**config.mk**
```make
export PLATFORM = asap7
export DESIGN_NAME = sumador_segmentado
export DESIGN_NICKNAME = d
export VERILOG_FILES = /design/src/rtl/sumador_segmentado.sv
export SDC_FILE = /design/constraint.sdc
export NUM_CORES = 1
export LEC_CHECK = 0
export ABC_AREA = 1
export BUFFER_PORTS_ARGS = -buffer_cell BUFx2_ASAP7_75t_R
export CAP_MARGIN = 15
export CORE_MARGIN = 1
export CORE_UTILIZATION = 40
export CORNER = TC
export CTS_CLUSTER_SIZE = 40
export DETAILED_ROUTE_END_ITERATION = 10
export PLACE_DENSITY = 0.76
export SLEW_MARGIN = 20
export SYNTH_ARGS = -nofsm -noshare
export SYNTH_HDL_FRONTEND = slang
export SYNTH_SLANG_ARGS = --single-unit
```
**constraint.sdc**
```tcl
# times in ps, capacitances in fF
create_clock -name clk -period 280 [get_ports clk]
set_input_delay 14 -clock clk [delete_from_list [all_inputs] [get_ports clk]]
set_output_delay 14 -clock clk [all_outputs]
set_load 1 [all_outputs]
```
**src/rtl/sumador_segmentado.sv**
```systemverilog
// Pipelined adder/subtractor: ripple carry split into STAGES registered chunks,
// with optional signed saturation, carry/overflow flags and a global stall.
module sumador_segmentado #(
  parameter int WIDTH  = 8,
  parameter int STAGES = 2
) (
  input  logic             clk,
  input  logic             rst,
  input  logic             enb,
  input  logic             valid_in,
  input  logic [WIDTH-1:0] a,
  input  logic [WIDTH-1:0] b,
  input  logic             op,
  input  logic             sat,
  output logic [WIDTH-1:0] c,
  output logic             carry,
  output logic             ovf,
  output logic             valid_out
);

  localparam int CW = WIDTH / STAGES;

  if (WIDTH < 2 || STAGES < 1 || STAGES > 4 || (WIDTH % STAGES) != 0) begin : g_bad_param
    $error("sumador_segmentado: WIDTH must be >= 2 and a multiple of STAGES, STAGES in 1..4");
  end

  // Operands travel whole (b already conditionally inverted); s fills in chunk by chunk.
  typedef struct packed {
    logic [WIDTH-1:0] a;
    logic [WIDTH-1:0] b;
    logic [WIDTH-1:0] s;
    logic             cy;
    logic             sat;
  } stg_t;

  logic [STAGES:1] vld_pipe;
  logic            fin_vld;

  always_ff @(posedge clk) begin
    if (rst) begin
      vld_pipe <= '0;
    end else if (enb) begin
      for (int k = STAGES; k >= 2; k--) vld_pipe[k] <= vld_pipe[k-1];
      vld_pipe[1] <= valid_in;
    end
  end

  assign valid_out = vld_pipe[STAGES];

  if (STAGES == 1) begin : g_fv1
    assign fin_vld = valid_in;
  end else begin : g_fvn
    assign fin_vld = vld_pipe[STAGES-1];
  end

  for (genvar k = 0; k < STAGES; k++) begin : g_stg
    stg_t        cur;
    stg_t        nxt;
    logic [CW:0] csum;

    if (k == 0) begin : g_in
      always_comb begin
        cur     = '0;
        cur.a   = a;
        cur.b   = op ? ~b : b;
        cur.cy  = op;
        cur.sat = sat;
      end
    end else begin : g_mid
      assign cur = g_stg[k-1].g_reg.q;
    end

    assign csum = {1'b0, cur.a[k*CW +: CW]} + {1'b0, cur.b[k*CW +: CW]} + {{CW{1'b0}}, cur.cy};

    always_comb begin
      nxt                = cur;
      nxt.s[k*CW +: CW]  = csum[CW-1:0];
      nxt.cy             = csum[CW];
    end

    if (k < STAGES - 1) begin : g_reg
      stg_t q;
      always_ff @(posedge clk) begin
        if (rst)      q <= '0;
        else if (enb) q <= nxt;
      end
    end
  end

  stg_t             fin;
  logic             ovf_n;
  logic [WIDTH-1:0] c_n;

  assign fin = g_stg[STAGES-1].nxt;

  always_comb begin
    ovf_n = (fin.a[WIDTH-1] == fin.b[WIDTH-1]) && (fin.s[WIDTH-1] != fin.a[WIDTH-1]);
    c_n   = fin.s;
    if (fin.sat && ovf_n)
      c_n = fin.a[WIDTH-1] ? {1'b1, {(WIDTH-1){1'b0}}} : {1'b0, {(WIDTH-1){1'b1}}};
  end

  // Result registers only move on a valid op, so bubbles leave the last result visible.
  always_ff @(posedge clk) begin
    if (rst) begin
      c     <= '0;
      carry <= 1'b0;
      ovf   <= 1'b0;
    end else if (enb && fin_vld) begin
      c     <= c_n;
      carry <= fin.cy;
      ovf   <= ovf_n;
    end
  end

endmodule

```
# Word level (Yosys, flattened, before mapping)
# Index checks and enable logic that the tools add are counted.
# word_totals
regBits	34
out_inout_bits	11
wordCells	22
# op_classes
add_sub_neg	4
eq_ne	2
mux	3
bitwise	1
n_reduce_logical	3
# ops
op	n
2-to-1 mux 8 bit	3
adder 4 x 4 -> 5 bit	2
adder 5 x 1 -> 5 bit	2
inverter 8 bit	1
logical AND 1 bit	3
equality test 1 bit	1
!= test 1 bit	1

# Logic depth before layout (Yosys ltp)
# Gate-level depths: netlist (run 1).
# depth
depth_word	6
ltp_mapped	9
ltp_nobuf	9

# Worst setup path after synthesis (run 1)
# OpenSTA, ideal clock, no wires.
# synth_path
kind	reg-to-reg
start	register g_stg[0].g_reg.q (netlist bit fin[14])
end	register c[7]
arrival_time_ps	260.8
slack_ps	-1.9
stages_incl_launch_ff	9
path_buffers	0
period_less_slack_ps	281.9
cell_sequence	DFFHQNx1 -> INVx1 -> FAx1 -> AOI21x1 -> OAI21x1 -> NOR2x1 -> AOI21x1 -> OAI21x1 -> AOI21x1
# synth_via
elab_chain_cells	6
# synth_rtl
element	line	source
start: declaration	82	stg_t q;
start signal: assignment	85	else if (enb) q <= nxt;
adder 4 x 4 -> 5 bit *	73	assign csum = {1'b0, cur.a[k*CW +: CW]} + {1'b0, cur.b[k*CW +: CW]} + {{CW{1'b0}}, cur.cy};
adder 5 x 1 -> 5 bit *	73	
!= test 1 bit	97	ovf_n = (fin.a[WIDTH-1] == fin.b[WIDTH-1]) && (fin.s[WIDTH-1] != fin.a[WIDTH-1]);
logical AND 1 bit	97	
logical AND 1 bit	99	if (fin.sat && ovf_n)
2-to-1 mux 8 bit *	99	
end signal: assignment	110	c <= c_n;
end: declaration	15	output logic [WIDTH-1:0] c,
# Mark *: on every way between the ends. The rest lies on a longest branch, timed or not.
# A chain may end at the register's enable or synchronous reset.

# Final worst setup path (run 1)
# Ends and elaborated chain as after synthesis.

==> results of run 1 <==
-- worst paths after layout --
path | from | end | slack [ps]
max | fin[14] | c[7] | 7
min | a[0] | fin[2] | 4
max reg2reg | fin[14] | c[7] | 7
min reg2reg | carry | carry | 51
-- metal layers --
metal | part of all wire (%) | routed length, µm | vias up
M1 | - | - | 603
M2 | 41 | 139 | 709
M3 | 45 | 151 | 72
M4 | 9.7 | 33 | 13
M5 | 4.1 | 14 | 0
M6 | 0 | 0 | 0
M7 | 0 | 0 | -
-- Yosys cell counts --
library cell	n
BUFx6f	1
OAI22x1	1
OA21x2	21
NOR2x1	8
OAI21x1	9
INVx2	1
NAND2x1	4
AND2x4	2
INVx1	30
NOR2x2	1
DFFHQNx1	26
INVx4	1
AND2x2	1
AO21x1	14
XOR2x2	5
XNOR2x2	4
BUFx2	6
INVx8	1
OA211x2	2
FAx1	6
AOI21x1	17
-- cell type report --
cell class              instances  share of cell area, %
multi-input cells              95                   42.1
flip-flops and latches         26                   29.0
repair buffers                 56                   15.9
inverters                      33                   6.18
well taps                      52                   5.79
clock buffers                   3                  0.835
clock inverters                 1                  0.278
-- power breakdown --
| group | switching [mW] | total [mW] | internal [mW] | leakage, nW |
|---|---|---|---|---|
| registers | 0.00528 | 0.124 | 0.118 | 5.86 |
| clock network | 0.0336 | 0.0463 | 0.0127 | 0.281 |
| logic | 0.0361 | 0.0733 | 0.0372 | 14.9 |
| total | 0.0749 | 0.243 | 0.168 | 21.1 |
-- stage by stage --
stage / hold WS (ps) / area, µm² / setup TNS (ps) / utilization, % / total power, mW
6_report: 3.51 / 26.2 / 0 / 51.9 / 0.243
5_1_grt: 2.11 / 26.2 / -6.86 / 51.9 / 0.251
4_1_cts: 1.33 / 25.9 / 0 / 51.4 / 0.244
3_5_place_dp: 41.2 / 24.4 / 0 / 48.4 / 0.197
3_3_place_gp: 41.0 / 24.4 / 0 / 48.4 / 0.197
2_1_floorplan: 23.2 / 20.8 / -1.87 / - / 0.184
-- kinds of logic (layout without fill, tap and decap cells) --
family                     after synthesis  after routing  synth area share [%]
AOI/OAI and AO/OA                       64             64                  32.6
buffers and inverters                   40             93                  10.5
DFF                                     26             26                  36.5
and+or+nand+nor                         16             16                  7.57
xor gates and xnor gates                 9              9                  6.94
adders and majority gates                6              6                  5.89
-- state kept, by name, indices dropped and copies added (netlist names) --
| register | count |
|---|---|
| fin | 13 |
| c | 8 |
| g_stg.g_reg.q | 1 |
| vld_pipe | 2 |
| ovf | 1 |
| carry | 1 |
-- worst max-delay path: stages (launching register included) --
cell and delay [ps]:
DFFHQNx1 57, INVx1 16, FAx1 41, NOR2x1 23, NOR2x1 16, AOI21x1 19
FAx1 44, INVx1 16, OAI21x1 11, AOI21x1 13
-- repair_timing --
action | 4_1_cts | 5_1_grt
hold buffers | 17 | 2
setup buffers | 0 | 1
hold endpoints to repair | 10 | 2
endpoints found under the setup margin | 0 | 1
gates resized for setup | 0 | 1
==> flow_metrics.env, run 1 <==
export IMPL_ant_nets=0
export IMPL_grt_m3_usage_pct=9.95
export IMPL_pre_cts_ws_ps=13.7
export IMPL_cts_tree="built"
export IMPL_yosysWarnings=1
export IMPL_gp_congestion=0.484
export IMPL_clk_latency_ps=51
export IMPL_vias_per_cell=5.25
export IMPL_numCtsBuffers=3
export IMPL_yosysTopAreaCell="DFFHQNx1"
export IMPL_cts_root_buffer="BUFx2"
export IMPL_syn2layout_area_growth_pct=25.9
export IMPL_drt_pass1_iter_count=2
export IMPL_yosys_top_cells_area="DFFHQNx1 (36%), OA21x2 (10%), AOI21x1 (9.5%)"
export IMPL_die_height_um=9.21
export IMPL_end_kind="flop"
export IMPL_maxCapViolations=0
export IMPL_synth_area_um2=20.8
export IMPL_start_util_pct=41.2
export IMPL_arrival_ps=309
export IMPL_syn_area_per_cell_um2=0.129
export IMPL_grt_pass1_wl_um=601
export IMPL_synth_nets=189
export IMPL_syn_instance_count=161
export IMPL_grt_pass1_vias=1450
export IMPL_fin_crit_ps=273
export IMPL_io_pin_count=33
export IMPL_register_area_um2=7.58
export IMPL_final_common_cell="BUFx2"
export IMPL_fin_nets=243
export IMPL_hpwl_um=263
export IMPL_worst_slew_pin_slew_ps=87.7
export IMPL_die_x_um=9.21
export IMPL_synth_seq_cells=26
export IMPL_avgRoutedWirePerCell_um=1.27
export IMPL_rows=26
export IMPL_vias=1397
export IMPL_crit_fanout=3
export IMPL_power_density_nw_per_um2=9290
export IMPL_post_route_worst_setup_slack_ps=7.32
export IMPL_cts_buffer_depth=2
export IMPL_final_cell_mix="BUFx2 (54), INVx1 (29), DFFHQNx1 (26), OA21x2 (21), AOI21x1 (17)"
export IMPL_reg2reg_depth=9
export IMPL_min_path_cells=3
export IMPL_critical_path_class="flop to flop"
export IMPL_drc=0
export IMPL_clock_sinks=26
export IMPL_startpoint_type="flop"
export IMPL_status="finished, final reports clean"
export IMPL_buffer_ports_inserted=32
export IMPL_synth_top_area_share_pct=36.5
export IMPL_grtUsageTotal_pct=5.36
export IMPL_fin_worst_skew_ps=4.95
export IMPL_grt_start_max_net_pins=19
export IMPL_min_path_type="primary input to flop"
export IMPL_multi_input_area_um2=11.0
export IMPL_gr_usage_m4_pct=1.85
export IMPL_hold_viol_final=0
export IMPL_routed_wirelength_um=339
export IMPL_fmax_mhz=3670
export IMPL_final_cells=266
export IMPL_drv_slew=0
export IMPL_rsz0062_at_grt="yes"
export IMPL_vdd_drop_max_uv=2460
export IMPL_clk_pin_slew_ps=45
export IMPL_finalSetupViolCount=0
export IMPL_ys_types=21
export IMPL_m2_usage_pct=12.2
export IMPL_final_layout_size_suffix_gt1_share_pct=46.7
export IMPL_drt_iter0_drc=26
export IMPL_grt_overflow=0
export IMPL_worst_ep_required_time_ps=316
export IMPL_relSlewSlack_pct=72.6
export IMPL_post_route_period_util_pct=97.4
export IMPL_synth_seq_area_share_pct=36.5
export IMPL_top_usage_layer="M2"
export IMPL_n_fill_cell=267
export IMPL_core_area_um2=50.4
export IMPL_antennaDiodeCount=0
export IMPL_cts_htree_levels=1
export IMPL_die_area_um2=84.8
export IMPL_placedCellCount=242
export IMPL_cellLeakagePower_nw=21.1
No activity file was read; power rests on OpenSTA's default activity.
==> run 2, diff against run 1 <==
- CAP_MARGIN: 15 -> 30
- CORE_UTILIZATION: 40 -> 50
- PLACE_DENSITY: 0.76 -> 0.89
- REMOVE_ABC_BUFFERS: default -> 1
==> run 2 against run 1 <==
Compared with the run above: the flow now finishes with violations (negative setup slack); count of clock-buffer cells in the layout unchanged; worst hold slack got worse by 1.4 ps; non-clock buffer count increased by 5; final cell count decreased by 0.38%; sequential share of layout area decreased by 0.26 points; core utilization increased by 15 points; first-iteration DRC count decreased by 46%; combinational power increased by 3%.
==> flow_metrics.env, run 2 (synthesis gave the netlist of run 1 again) <==
export IMPL_cts_root_buffer="BUFx2"
export IMPL_slowest_stage="DFFHQNx1"
export IMPL_grt_pass1_vias=1520
export IMPL_design_area_um2=26.4
export IMPL_post_route_period_util_pct=101
export IMPL_max_stage_delay_ps=63
export IMPL_placed_area_um2=24.2
export IMPL_core_area_um2=39.6
export IMPL_fin_crit_ps=283
export IMPL_arrival_ps=319
export IMPL_final_common_cell="BUFx2"
export IMPL_gp_congestion=0.464
export IMPL_final_layout_size_suffix_gt1_share_pct=48.4
export IMPL_vias_per_cell=5.63
export IMPL_die_x_um=8.45
export IMPL_violations="negative setup slack"
export IMPL_clk_latency_ps=52
export IMPL_cellLeakagePower_nw=21.7
export IMPL_multi_input_area_um2=11.0
export IMPL_min_path_type="primary input to flop"
export IMPL_post_route_worst_setup_slack_ps=-2.97
export IMPL_start_util_pct=52.5
export IMPL_hpwl_um=259
export IMPL_pre_cts_ws_ps=4.33
export IMPL_grt_pass1_wl_um=620
export IMPL_ant_nets=0
export IMPL_rsz0062_at_grt="yes"
export IMPL_routed_wirelength_um=369
export IMPL_setup_tns_ps=-2.97
export IMPL_drv_slew=0
export IMPL_vias=1493
export IMPL_p_sw_mw=0.0769
export IMPL_avgRoutedWirePerCell_um=1.39
export IMPL_hold_viol_final=0
export IMPL_antennaDiodeCount=0
export IMPL_clock_sinks=26
export IMPL_die_area_um2=71.4
export IMPL_swShare_pct=31.2
export IMPL_fin_worst_skew_ps=5.14
export IMPL_combPwrFrac_pct=30.5
export IMPL_cts_htree_levels=1
export IMPL_maxCapViolations=0
export IMPL_power_density_nw_per_um2=9340
export IMPL_crit_path_cell_trace="INVx2 -> FAx1 -> BUFx3 -> NOR2x1 -> NOR2x1 -> AOI21x1 -> FAx1 -> INVx1 -> OAI21x1 -> AOI21x1"
export IMPL_cts_buffer_depth=2
export IMPL_largest_register_ffs=13
export IMPL_die_height_um=8.45
export IMPL_end_kind="flop"
export IMPL_fin_nets=248
export IMPL_grt_start_max_net_pins=19
export IMPL_vdd_drop_max_uv=3600
export IMPL_fin_util_pct=66.8
export IMPL_clkPwrFrac_pct=19.1
export IMPL_fmax_mhz=3530
export IMPL_critical_path_class="flop to flop"
export IMPL_grtUsageTotal_pct=6.97
export IMPL_rows=23
export IMPL_register_area_um2=7.58
export IMPL_relSlewSlack_pct=70.7
export IMPL_grt_overflow=0
export IMPL_worst_slew_pin_slew_ps=93.7
export IMPL_syn2layout_area_growth_pct=27.1
export IMPL_cts_tree="built"
export IMPL_numCtsBuffers=3
export IMPL_drc=0
export IMPL_status="complete, but fails checks"
export IMPL_internal_power_mw=0.170
export IMPL_n_fill_cell=196
export IMPL_clk_pin_slew_ps=47
export IMPL_drt_pass1_iter_count=4
export IMPL_worst_ep_required_time_ps=316
export IMPL_finalSetupViolCount=1
export IMPL_seq_power_share_pct=50.4
export IMPL_crit_fanout=3
export IMPL_startpoint_type="flop"
export IMPL_final_cell_mix="BUFx2 (57), INVx1 (28), DFFHQNx1 (26), OA21x2 (21), AOI21x1 (17)"
export IMPL_drt_iter0_drc=14
export IMPL_buffer_ports_inserted=32
export IMPL_io_pin_count=33
run 2: cell type report:
type | instances | share of cell area, %
Multi-Input combinational cell | 95 | 41.7
Tap cell | 46 | 5.08
Inverter | 33 | 6.18
Clock buffer | 3 | 0.828
Sequential cell | 26 | 28.7
Clock inverter | 1 | 0.276
Timing Repair Buffer | 61 | 17.2
run 2: stage by stage:
| stage | power [mW] | hold slack, ps | cells |
|---|---|---|---|
| 2_1_floorplan | 0.180 | 8.71 | 154 |
| 3_3_place_gp | 0.196 | 41.0 | 236 |
| 3_5_place_dp | 0.197 | 41.2 | 236 |
| 4_1_cts | 0.245 | 1.31 | 260 |
| 5_1_grt | 0.254 | 1.41 | 265 |
| 6_report | 0.247 | 2.07 | 265 |
run 2: routing by layer:
metal	track usage [%]	vias to the layer above	routed length [µm]
M7	0	-	0
M6	0	0	0
M5	2.84	0	21
M4	2.52	23	28
M3	14.9	60	192
M2	13.7	797	128
M1	-	613	-
run 2: path summary, 6_finish.rpt:
check        slack (ps)    end    start  depth (start not counted)
min                   2   c[7]      rst                          3
max reg2reg          -3   c[7]  fin[14]                         10
min reg2reg          52  carry    carry                          1
max                  -3   c[7]  fin[14]                         10
run 2: power by group through the flow:
| stage | Sequential, mW | Clock, mW | Combinational [mW] |
|---|---|---|---|
| floorplan | 0.129 | 0 | 0.0503 |
| global placement | 0.129 | 0 | 0.0670 |
| detailed placement | 0.129 | 0 | 0.0679 |
| CTS | 0.124 | 0.0474 | 0.0737 |
| global route | 0.125 | 0.0504 | 0.0790 |
| finish | 0.124 | 0.0472 | 0.0752 |
run 2: repair_timing:
item                                    in CTS  in global routing
gates resized for setup                      2                  0
pin swaps                                    4                 12
endpoints found under the hold margin       10                  4
hold buffers                                18                  4
setup buffers                                2                  1
endpoints found under the setup margin       1                  8
run 2: worst max-delay path, delay by kind of cell (launching register included):
| kind | cells | cell delay, ps |
|---|---|---|
| AND/OR/NAND/NOR | 2 | 26 |
| adder cells (fa/ha/maj) | 2 | 76 |
| AO/OA/AOI/OAI | 3 | 40 |
| buffers and inverters | 3 | 60 |
| flip-flops | 1 | 63 |
==> run 3, diff against run 2 <==
- RECOVER_POWER: default -> 100
- REMOVE_ABC_BUFFERS: 1 -> default
==> run 3 against run 2 <==
Compared with the run above: the flow now finishes without violations; total power fell by 1.5%; wire length shrank 5.4%; fmax increased by 5.0%; via count shrank 5.5%; clock skew grew 0.082 ps; sequential share of layout area grew 0.70 points; critical path depth is 1 lower; flip-flop and latch count stayed put; die area unchanged; final area decreased by 2.4%; count of clock-buffer cells in the layout unchanged; worst setup slack better by 14 ps.
==> flow_metrics.env, run 3 (synthesis gave the netlist of run 1 again) <==
export IMPL_cellLeakagePower_nw=20.8
export IMPL_final_cells=258
export IMPL_max_stage_delay_ps=56
export IMPL_regToRegSetupSlack_ps=11
export IMPL_min_path_type="primary input to flop"
export IMPL_finalSetupViolCount=0
export IMPL_reg2reg_depth=9
export IMPL_antennaDiodeCount=0
export IMPL_relSlewSlack_pct=72.0
export IMPL_final_layout_size_suffix_gt1_share_pct=46.2
export IMPL_rsz0062_at_grt="no"
export IMPL_clock_sinks=26
export IMPL_cts_tree="built"
export IMPL_numCtsBuffers=3
export IMPL_drc=0
export IMPL_swShare_pct=31.0
export IMPL_drt_iter0_drc=10
export IMPL_post_route_worst_setup_slack_ps=10.6
export IMPL_status="finished, final reports clean"
export IMPL_fin_nets=241
export IMPL_grtUsageTotal_pct=6.71
export IMPL_gp_congestion=0.478
export IMPL_worst_ep_required_time_ps=316
export IMPL_critPathBufInv=3
export IMPL_power_density_nw_per_um2=9430
export IMPL_start_util_pct=52.5
export IMPL_internal_power_mw=0.168
export IMPL_buffer_ports_inserted=32
export IMPL_fin_crit_ps=269
export IMPL_drt_m2_wl_um=136
export IMPL_final_common_cell="BUFx2"
export IMPL_crit_path_cell_trace="INVx1 -> FAx1 -> AOI21x1 -> INVx1 -> AOI21x1 -> FAx1 -> INVx1 -> OAI21x1 -> AOI21x1"
export IMPL_r2r_end="c[7]"
export IMPL_cts_root_buffer="BUFx2"
export IMPL_cts_htree_levels=1
export IMPL_largest_register_ffs=13
export IMPL_crit_fanout=3
export IMPL_grt_start_max_net_pins=19
export IMPL_wl_m4_um=32
export IMPL_combPwrFrac_pct=29.9
export IMPL_startpoint_type="flop"
export IMPL_die_height_um=8.45
export IMPL_final_cell_mix="BUFx2 (54), INVx1 (28), DFFHQNx1 (26), OA21x2 (21), AOI21x1 (17)"
export IMPL_clkPwrFrac_pct=19.1
export IMPL_min_delay_start="b[7]"
export IMPL_worst_slew_pin_slew_ps=89.6
export IMPL_drv_slew=0
export IMPL_seq_power_share_pct=50.9
export IMPL_clk_pin_slew_ps=44
export IMPL_hpwl_um=269
export IMPL_hold_viol_final=0
export IMPL_p_sw_mw=0.0753
export IMPL_placedCellCount=236
export IMPL_wl_m3_um=164
export IMPL_post_route_period_util_pct=96.2
export IMPL_min_path_cells=3
export IMPL_ant_nets=0
export IMPL_clk_latency_ps=51
export IMPL_rows=23
export IMPL_holdPathEnd="fin[17]"
export IMPL_vdd_drop_max_uv=3160
export IMPL_routed_wirelength_um=349
export IMPL_maxCapViolations=0
export IMPL_drt_pass1_iter_count=3
export IMPL_vias=1411
export IMPL_die_area_um2=71.4
export IMPL_io_pin_count=33
export IMPL_die_x_um=8.45
export IMPL_syn2layout_area_growth_pct=24.1
export IMPL_cts_buffer_depth=2
export IMPL_fin_worst_skew_ps=5.22
export IMPL_end_kind="flop"
export IMPL_grt_pass1_vias=1407
export IMPL_arrival_ps=306
export IMPL_r2r_start="fin[14]"
export IMPL_path_delay_family="adder cells"
export IMPL_vias_per_cell=5.47
export IMPL_slowest_stage="DFFHQNx1"
export IMPL_critical_path_class="flop to flop"
export IMPL_fmax_mhz=3710
export IMPL_pre_cts_ws_ps=13.8
export IMPL_grt_overflow=0
export IMPL_core_area_um2=39.6
export IMPL_avgRoutedWirePerCell_um=1.35
export IMPL_grt_pass1_wl_um=597
run 3: changes by cell type in the layout (fill, tap and decap cells not counted):
cell	previous run	this run
BUFx2	57	54
BUFx3	7	3
NOR2x1	8	9
NOR2x2	1	0
run 3: what timing repair did:
item,4_1_cts,5_1_grt
resized for setup,0,2
setup endpoints to repair,0,2
hold buffers,17,1
hold endpoints to repair,10,1
setup buffers,0,0
run 3: stage by stage:
stage	util (%)	power (mW)	area, µm²	setup TNS (ps)	hold WS [ps]
finish	65.2	0.243	25.8	0	2.78
detailed placement	61.2	0.197	24.2	0	41.2
floorplan	-	0.184	20.8	-1.87	23.2
global placement	61.2	0.196	24.2	0	41.0
global route	65.2	0.250	25.8	0	1.78
CTS	65.1	0.244	25.8	0	1.61
run 3: layout make-up:
class | instances | area (µm²)
inverters | 33 | 1.63
multi-input cells | 95 | 11.0
clock inverters | 1 | 0.0729
flip-flops and latches | 26 | 7.58
repair buffers | 54 | 3.98
clock buffers | 3 | 0.219
fillers | 209 | 13.8
well taps | 46 | 1.34
run 3: routing by layer:
layer,vias to the layer above,GRT usage (%),share of wire (%)
M2,735,14.1,39
M5,0,2.71,4.9
M4,17,2.82,9.2
M1,599,-,-
M6,0,0,0
M7,-,0,0
M3,60,13.2,47
run 3: how the worst max path moves through the flow:
stage / cells after the start / slack [ps] / endpoint / start
finish: 9 / 11 / c[7] / fin[14]
global route: 9 / 0.3 / c[5] / fin[22]
CTS: 9 / 9 / c[5] / g_stg[0].g_reg.q[1]
detailed placement: 9 / 14 / c[5] / fin[14]
global placement: 9 / 19 / c[7] / fin[14]
floorplan: 8 / -2 / c[7] / fin[14]
run 3: tightest hold or removal path, delay by kind of cell:
family,cells,cell delay (ps)
XOR/XNOR,1,25
AO/OA/AOI/OAI,1,22
buffers and inverters,1,14
run 3: power by group through the flow:
stage / sequential, mW / combinational (mW) / clock (mW)
global placement: 0.129 / 0.0677 / 0
floorplan: 0.128 / 0.0556 / 0
global route: 0.124 / 0.0767 / 0.0491
finish: 0.124 / 0.0728 / 0.0465
CTS: 0.124 / 0.0730 / 0.0470
detailed placement: 0.129 / 0.0685 / 0
